<file path="src/rtl/vrf_pkg.sv">
// Shared types and default parameters for the vector register file.
package vrf_pkg;

  typedef enum logic [1:0] {
    ST_CLEAR   = 2'd0,
    ST_PRELOAD = 2'd1,
    ST_READY   = 2'd2
  } vrf_state_t;

  localparam int VRF_LANES     = 8;
  localparam int VRF_LANE_W    = 16;
  localparam int VRF_NREGS     = 16;
  localparam int VRF_CONST_IDX = 13;
  localparam int VRF_CONST_VAL = 'hA;

endpackage

</file>
<file path="src/rtl/vrf_lane_merge.sv">
// Per-lane masked merge: lanes with mask set take new data, the rest keep old data.
module vrf_lane_merge #(
  parameter int LANES  = 8,
  parameter int LANE_W = 16
) (
  input  logic [LANES*LANE_W-1:0] old_i,
  input  logic [LANES*LANE_W-1:0] new_i,
  input  logic [LANES-1:0]        mask_i,
  output logic [LANES*LANE_W-1:0] result_o
);

  always_comb begin
    result_o = old_i;
    for (int i = 0; i < LANES; i++) begin
      if (mask_i[i]) result_o[i*LANE_W +: LANE_W] = new_i[i*LANE_W +: LANE_W];
    end
  end

endmodule

</file>
<file path="src/rtl/vector_register_file.sv">
// Multi-lane vector register file with clear/preload start-up sequence.
// Optional same-cycle write-to-read bypass enabled by macro VREGFILE_BYPASS_EN.
//
// state   | meaning
// CLEAR   | zero one register per cycle, clr_idx 0..NREGS-1
// PRELOAD | write CONST_VAL into register CONST_IDX
// READY   | accept masked lane writes
module vector_register_file
  import vrf_pkg::*;
#(
  parameter int LANES     = VRF_LANES,
  parameter int LANE_W    = VRF_LANE_W,
  parameter int NREGS     = VRF_NREGS,
  parameter int CONST_IDX = VRF_CONST_IDX,
  parameter logic [LANES*LANE_W-1:0] CONST_VAL = (LANES*LANE_W)'(VRF_CONST_VAL)
) (
  input  logic                       clk,
  input  logic                       rst,
  input  logic                       we,
  input  logic [LANES-1:0]           wmask,
  input  logic [$clog2(NREGS)-1:0]   wa,
  input  logic [LANES*LANE_W-1:0]    wd,
  input  logic [$clog2(NREGS)-1:0]   ra1,
  input  logic [$clog2(NREGS)-1:0]   ra2,
  output logic [LANES*LANE_W-1:0]    rd1,
  output logic [LANES*LANE_W-1:0]    rd2,
  output logic                       ready,
  output logic                       wr_drop
);

  localparam int VW = LANES * LANE_W;
  localparam int AW = $clog2(NREGS);
  localparam logic [AW-1:0] CONST_A = AW'(CONST_IDX);
  localparam logic [AW-1:0] LAST_A  = AW'(NREGS - 1);

  vrf_state_t      state_q, state_d;
  logic [AW-1:0]   clr_idx_q, clr_idx_d;
  logic            wr_drop_q, wr_drop_d;
  logic [VW-1:0]   regs_q [NREGS];

  logic            wa_ok, wr_accept;
  logic [VW-1:0]   wr_old, wr_merged;

  assign wa_ok     = 32'(wa) < NREGS;
  assign wr_accept = (state_q == ST_READY) && we && wa_ok;
  assign wr_old    = wa_ok ? regs_q[wa] : '0;

  vrf_lane_merge #(.LANES(LANES), .LANE_W(LANE_W)) u_merge (
    .old_i    (wr_old),
    .new_i    (wd),
    .mask_i   (wmask),
    .result_o (wr_merged)
  );

  always_comb begin
    state_d   = state_q;
    clr_idx_d = clr_idx_q;
    case (state_q)
      ST_CLEAR: begin
        if (clr_idx_q == LAST_A) state_d = ST_PRELOAD;
        else                     clr_idx_d = clr_idx_q + 1'b1;
      end
      ST_PRELOAD: state_d = ST_READY;
      default:    state_d = ST_READY;
    endcase
    // An all-zero mask is a no-op, never a rejected write.
    wr_drop_d = we && (|wmask) && !wr_accept;
  end

  always_ff @(posedge clk or posedge rst) begin
    if (rst) begin
      state_q   <= ST_CLEAR;
      clr_idx_q <= '0;
      wr_drop_q <= 1'b0;
    end else begin
      state_q   <= state_d;
      clr_idx_q <= clr_idx_d;
      wr_drop_q <= wr_drop_d;
    end
  end

  // Array contents are deliberately left out of reset; the clear sequence defines them.
  always_ff @(posedge clk) begin
    case (state_q)
      ST_CLEAR:   regs_q[clr_idx_q] <= '0;
      ST_PRELOAD: regs_q[CONST_A]   <= CONST_VAL;
      default:    if (wr_accept) regs_q[wa] <= wr_merged;
    endcase
  end

  always_comb begin
    rd1 = (32'(ra1) < NREGS) ? regs_q[ra1] : '0;
    rd2 = (32'(ra2) < NREGS) ? regs_q[ra2] : '0;
`ifdef VREGFILE_BYPASS_EN
    if (wr_accept && (ra1 == wa)) rd1 = wr_merged;
    if (wr_accept && (ra2 == wa)) rd2 = wr_merged;
`endif
  end

  assign ready   = (state_q == ST_READY);
  assign wr_drop = wr_drop_q;

endmodule

</file>
<file path="config.mk">
export PLATFORM = ihp-sg13g2
export DESIGN_NAME = vector_register_file
export DESIGN_NICKNAME = d
export VERILOG_FILES = /design/src/rtl/vrf_pkg.sv /design/src/rtl/vrf_lane_merge.sv /design/src/rtl/vector_register_file.sv
export SDC_FILE = /design/constraint.sdc
export NUM_CORES = 2
export LEC_CHECK = 0
export BUFFER_PORTS_ARGS = -buffer_cell sg13g2_buf_1
export CAP_MARGIN = 20
export CORE_MARGIN = 22
export CORE_UTILIZATION = 25
export DETAILED_ROUTE_END_ITERATION = 10
export GPL_TIMING_DRIVEN = 0
export RECOVER_POWER = 25
export SYNTH_ARGS = -nofsm -noshare
export SYNTH_HDL_FRONTEND = slang
export SYNTH_HIERARCHICAL = 1
export SYNTH_SLANG_ARGS = --single-unit
</file>
<file path="constraint.sdc">
create_clock -name clk -period 4.6 [get_ports clk]
set_input_delay 0.23 -clock clk [delete_from_list [all_inputs] [get_ports clk]]
set_output_delay 0.23 -clock clk [all_outputs]
set_load 0.03 [all_outputs]
</file>
* Word-level counts from Yosys, hierarchy flattened
Memory sizes are Yosys's and may differ from the RTL's.
Index checks and enable logic that the tools add are counted.
** Operators by class
- Eq/ne operators :: 12
- Bitwise gates (word level) :: 1
- Mux-type cells :: 23
- Reductions and logical operators :: 18
- Add/subtract/negate cells :: 1
** Operator list (number)
- 2-to-1 mux 128 bit :: 2
- OR reduction 128 bit :: 2
- 2-to-1 mux 16 bit :: 8
- AND reduction 2 bit :: 9
- 2-to-1 mux 1 bit :: 8
- 2-to-1 mux 4 bit :: 2
- 2-to-1 mux 8 bit :: 1
- inequality test 1 bit, second input constant :: 8
- OR reduction 8 bit :: 1
- adder 4 x 1 -> 4 bit, second input constant :: 1
- == test 4 bit, second input constant :: 1
- 2-to-1 mux 2 bit :: 2
- logical AND 1 bit :: 3
- == test 2 x 1 -> 1 bit, second input constant :: 1
- == test 2 bit, second input constant :: 1
- zero test 2 bit :: 1
- inequality test 2 bit, second input constant :: 1
- OR reduction 2 bit :: 1
- zero test 1 bit :: 1
- inverter 1 bit :: 1
** Word-level totals
- Bits in writable memories :: 2048
- Bits in registers :: 7
- Word-level logic and storage cells :: 59
- Memories kept :: 1
- Input bits :: 151
- Output and inout bits :: 258
** Memories
- regs_q :: words 16, bits a word 128, rd ports 2, clocked after Yosys merged registers in 0, wr ports 1, line vector_register_file.sv:39 : logic [VW-1:0] regs_q [NREGS];

* Longest topological paths before layout
- Depth in word-level cells :: 8
- Depth in mapped cells :: 12

* Cells and area by module
The synthesis kept the hierarchy.
** By module, submodules not included
- vector_register_file :: cells each 9450, area each 245312.3 um^2, times used 1
- vrf_lane_merge :: cells each 144, area each 3135.3 um^2, times used 1

* Worst setup path before layout
No wires, ideal clock.
- Path type :: input -> register
- From :: input port wa[2]
- To :: memory regs_q[5][3] (netlist name)
- Library setup time :: 122 ps
- Cell stages on the path :: 10
- Arrival time :: 1724 ps
- Data required time :: 4478 ps
- Path buffers :: 5
- Slack :: 2754 ps
- Cell sequence :: buf_8 buf_2 buf_1 mux4_1 mux4_1 mux2_2 a21o_1 buf_2 buf_4 mux2_1
** Between the ends
- Word-level cells in the longest chain between the ends :: 1
** Ends and longest elaborated chain
- from (decl) :: line vector_register_file.sv:21 : input logic [$clog2(NREGS)-1:0] wa,
- 2-to-1 mux 4 bit (no source line)
- to (decl) :: line vector_register_file.sv:39
Every way passes these cells.

* Final worst setup path
- From :: input port ra2[0]
- To :: output port rd2[45]
** Between the ends
- Word-level cells in the longest chain between the ends :: 1
** Ends and longest elaborated chain
- from (decl) :: line vector_register_file.sv:24 : input logic [$clog2(NREGS)-1:0] ra2,
- memory (16 x 128 bit)
- to (decl) :: line vector_register_file.sv:26 : output logic [LANES*LANE_W-1:0] rd2,
Every way passes these cells.

==> summary.txt <==
Global route
  – GR Layer Usage Metal4: 0.7064%
  – Total gr overflow: 0
  – GR Util Metal3: 16.94%
  – Vias in the first global route: 90820
  – First-pass GRT wire length: 1081 mm
  – Largest net degree at the start of global routing: 9
  – Total Routing Usage GR: a little under 10%
  – Initial antenna violation count: 77
  – GRT Max-Usage Layer: Metal2
  – Metal2 Resource Use GR: 20.84%

Route
  – Drt drc: 0
  – 1st-iter DRT viols: 7227
  – Routed WL: 848.1 mm
  – Vias: 91620
  – DRT Pass-1 Iters: 5
  – Via/cell ratio: 6.947
  – Wire per inst: around 64 µm
  – ANT nets after route: 0

Power
  – Int Power: a little over 40 mW
  – NetSw: approximately 11 mW
  – Sw Ratio: between 20% and 30%
  – PwrDens: 182.9 mW/mm²
  – Leak: 46000 nW
  – Seq pwr share: approximately half
  – Maximum VDD drop: around 0.0063 V
  – Gate power share: 17.2%
  – Clk network pwr share: 32.1%

STA
  – Setup tns final: 0 ns
  – Fin. Hold Viols: 0
  – RSZ-0062 raised after global routing: no
  – Final min period: about 4.4 ns
  – Worst Clk Skew: approximately 0.019 ns
  – Final Cycle Share: 96.52%
  – Max-fanout violation count: 4
  – Max Fclk: 0.2252 GHz
  – Max-slew headroom at the worst pin: 59.63%
  – Final Max Slew Viols: 0
  – Worst-margin pin slew: 1.012 ns
  – Setup-failing EPs final: 0
  – Final Hold Slack: ~0.25 ns

Place
  – RD Place Congestion: 0.4903
  – # port buffers: 395
  – DPL Wire Length: between 600 and 700 mm

Run status
  – Status: finished with violations
  – Failing checks: fanout limit

Hold path
  – Hold path endpoint: regs_q[7][77]$_DFFE_PP_
  – Worst hold stages: 5
  – Hold crit path type: in -> reg
  – Min-delay src: wd[77]

Clocking
  – CTS tree: built
  – H-tree Lvls: 6
  – CTS sink cnt: 2055
  – Clock Latency Late Sink: 0.47 ns
  – Clock-pin slew on the worst setup and hold paths: ~0.030 ns
  – Clock buffer depth: 4
  – Num CTS Buffers: 330
  – Root Buffer: buf_16

Floorplan
  – Die area: ~1.1 mm²
  – N_taps: 0
  – Die width: between 1 and 1.5 mm
  – Num ports: 409
  – Core area: 0.9906 mm²
  – Initial Util: ~25%
  – Height of the die: 1.041 mm
  – Row Count: 263

Layout
  – Fillers: 63460
  – Nets: approximately 13000
  – Share of cells above drive strength 1: 7.785%
  – Area added between synthesis and finish: 14.86%

Yosys
  – Avg Cell Area, Syn: 25.90 µm²
  – Main area contributors after synthesis: dfrbpq_1 (41%), mux4_1 (29%), mux2_1 (16%), buf_1 (6.7%), buf_16 (2.4%)
  – #FFs+latches synth: around 2000
  – Sequential-to-total area share from yosys stat: 40.52%
  – Largest family of logic cells by synthesized area: multiplexers
  – Compound-gate portion of the synthesized area: 0.4126%
  – Netlist cell types: 35
  – Synth top area share: 40.52%
  – Mux share of post-synthesis cell area: 45.02%
  – Netlist Area Pre-Place: ~0.25 mm²
  – Synth area leader: dfrbpq_1
  – Simple-Gate Fraction of Synth Area: 0.9742%
  – Synth Instances: 9594
  – Xor/xnor share of the synthesized area: 0%
  – YS warnings: 4

Setup path
  – Crit path DAT: about 4.2 ns
  – Crit-path cells: buf_2, buf_2, buf_2, buf_2, buf_1, buf_2, buf_1, a21oi_1, o21ai_1, buf_1
  – Depth of the worst register-to-register path: 15
  – Reg2reg end: regs_q[5][113]$_DFFE_PP_
  – CP Launch Type: input port
  – Worst Path Required: 4.37 ns
  – Slowest-stage cell, CP: buf_1
  – CP peak stage delay: just under 0.7 ns
  – Flop2flop setup slack: 0.40 ns
  – Worst r2r src: state_q[1]$_DFFE_PP0P_
  – Buffers & Inverters on Critical Path: 8
  – Critical path type: in -> out
  – Crit-path max FO: 8
  – Most frequent cell on the critical path: buf_2
  – CP top delay family: buffers and inverters
  – Crit end category: primary output

Flow run
  – Max-capacitance violation count: 0
==> cells in the final DEF (no fill, tap or decap), types with 5 or more instances in the layout <==
cell,synthesis,layout
buf_4,176,104
nor3_1,3,5
buf_8,213,173
and2_1,128,128
nor2b_1,28,29
nor2_1,22,22
nand2b_1,18,18
nand2_1,33,34
a21oi_1,49,51
mux2_1,2172,2172
mux4_1,1876,1876
buf_16,131,447
nand2_2,8,7
inv_1,5,6
antennanp,0,49
tiehi,1,2048
mux2_2,48,48
a21o_1,7,7
nand3_1,7,7
buf_2,260,239
dfrbpq_1,2055,2055
dlygate4sd2_1,0,6
buf_1,2283,3584
o21ai_1,45,45
dlygate4sd3_1,0,8
==> routing by layer <==
layer	wire length [µm]	vias up	share of wire [%]
Metal1	-	43140	-
Metal5	13740	-	1.6
Metal2	387300	44610	46
Metal3	405900	3549	48
Metal4	41160	333	4.9
==> sequential cells by signal, indices dropped and copies added (netlist names) <==
signal and cells:
clr_idx_q 4, wr_drop 1, state_q 2, regs_q 2048
==> Yosys cell counts, drive strengths merged <==
| cell | number |
|---|---|
| buf | 3063 |
| mux2 | 2220 |
| dfrbpq | 2055 |
| mux4 | 1876 |
| and2 | 128 |
| a21oi | 52 |
| o21ai | 45 |
| nand2 | 41 |
| nor2b | 29 |
| nor2 | 22 |
| nand2b | 20 |
| a21o | 7 |
| nand3 | 7 |
| inv | 5 |
| nor3 | 5 |
| nand3b | 4 |
| nor4 | 4 |
| or2 | 4 |
| a221oi | 2 |
| a22oi | 1 |
| and3 | 1 |
| and4 | 1 |
| nand4 | 1 |
| tiehi | 1 |
==> how the worst max path moves through the flow <==
| stage | start | end | slack [ns] | depth (start not counted) |
|---|---|---|---|---|
| after floorplan | wa[2] | regs_q[5][3]$_DFFE_PP_ | 2.75 | 10 |
| after global placement | ra1[1] | rd1[25] | 0.93 | 6 |
| after detailed placement | ra1[1] | rd1[25] | -0.16 | 9 |
| after CTS | ra1[3] | rd1[27] | 0.02 | 9 |
| after global routing | ra2[0] | rd2[45] | 0.11 | 10 |
| final | ra2[0] | rd2[45] | 0.16 | 10 |
==> through the flow <==
step	utilization [%]	instance area (µm²)	setup WS, ns	cells	power [mW]
2_1_floorplan	-	263300	2.754	11640	32.90
3_3_place_gp	26.87	266200	0.9276	12040	35.22
3_5_place_dp	27.43	271700	-0.1606	12800	35.56
4_1_cts	28.98	287100	0.01922	13140	51.99
5_1_grt	28.78	285100	0.1052	13140	53.22
6_report	28.81	285400	0.1600	13190	52.19
==> worst min-delay path, delay by kind of cell <==
kind / cells / cell delay, ns
buf+inv: 2 / 0.15
mux: 2 / 0.22
simple gates: 1 / 0.07
==> cells by family (layout without fill, tap and decap cells) <==
logic type | count (synthesis) | count (layout)
multiplexers | 4096 | 4096
buffers and inverters | 3068 | 4567
AND/OR/NAND/NOR | 267 | 267
AO/OA/AOI/OAI | 107 | 107
flip-flops | 2055 | 2055
other | 1 | 2097
==> area by class of cell <==
type	count	area [µm²]	share of cell area [%]
clock inverters	1	5.443	0.001907
flip-flops and latches	2055	100700	35.28
clock buffers	337	15290	5.357
diodes	49	266.7	0.09347
inverters	5	27.22	0.009537
plain buffers	3063	30470	10.68
tie cells	2048	14860	5.209
multi-input cells	4470	115300	40.39
repair buffers	1161	8511	2.983
==> power groups by stage <==
| stage | Sequential (mW) | Combinational (mW) | Clock, mW |
|---|---|---|---|
| after global routing | 26.5 | 9.43 | 17.3 |
| after detailed placement | 26.7 | 8.89 | 0 |
| after global placement | 26.6 | 8.57 | 0 |
| final | 26.5 | 8.96 | 16.8 |
| after CTS | 26.5 | 8.95 | 16.6 |
| after floorplan | 26.6 | 6.29 | 0 |
==> timing repair <==
item | CTS | global route
hold buffers | 5 | 0
hold endpoints to repair | 18 | 0
pin swaps | 1 | 0
setup buffers | 0 | 0
endpoints found under the setup margin | 11 | 3
gates resized for setup | 3 | 2
cloned | 0 | 0
No activity file was read; power rests on OpenSTA's default activity.
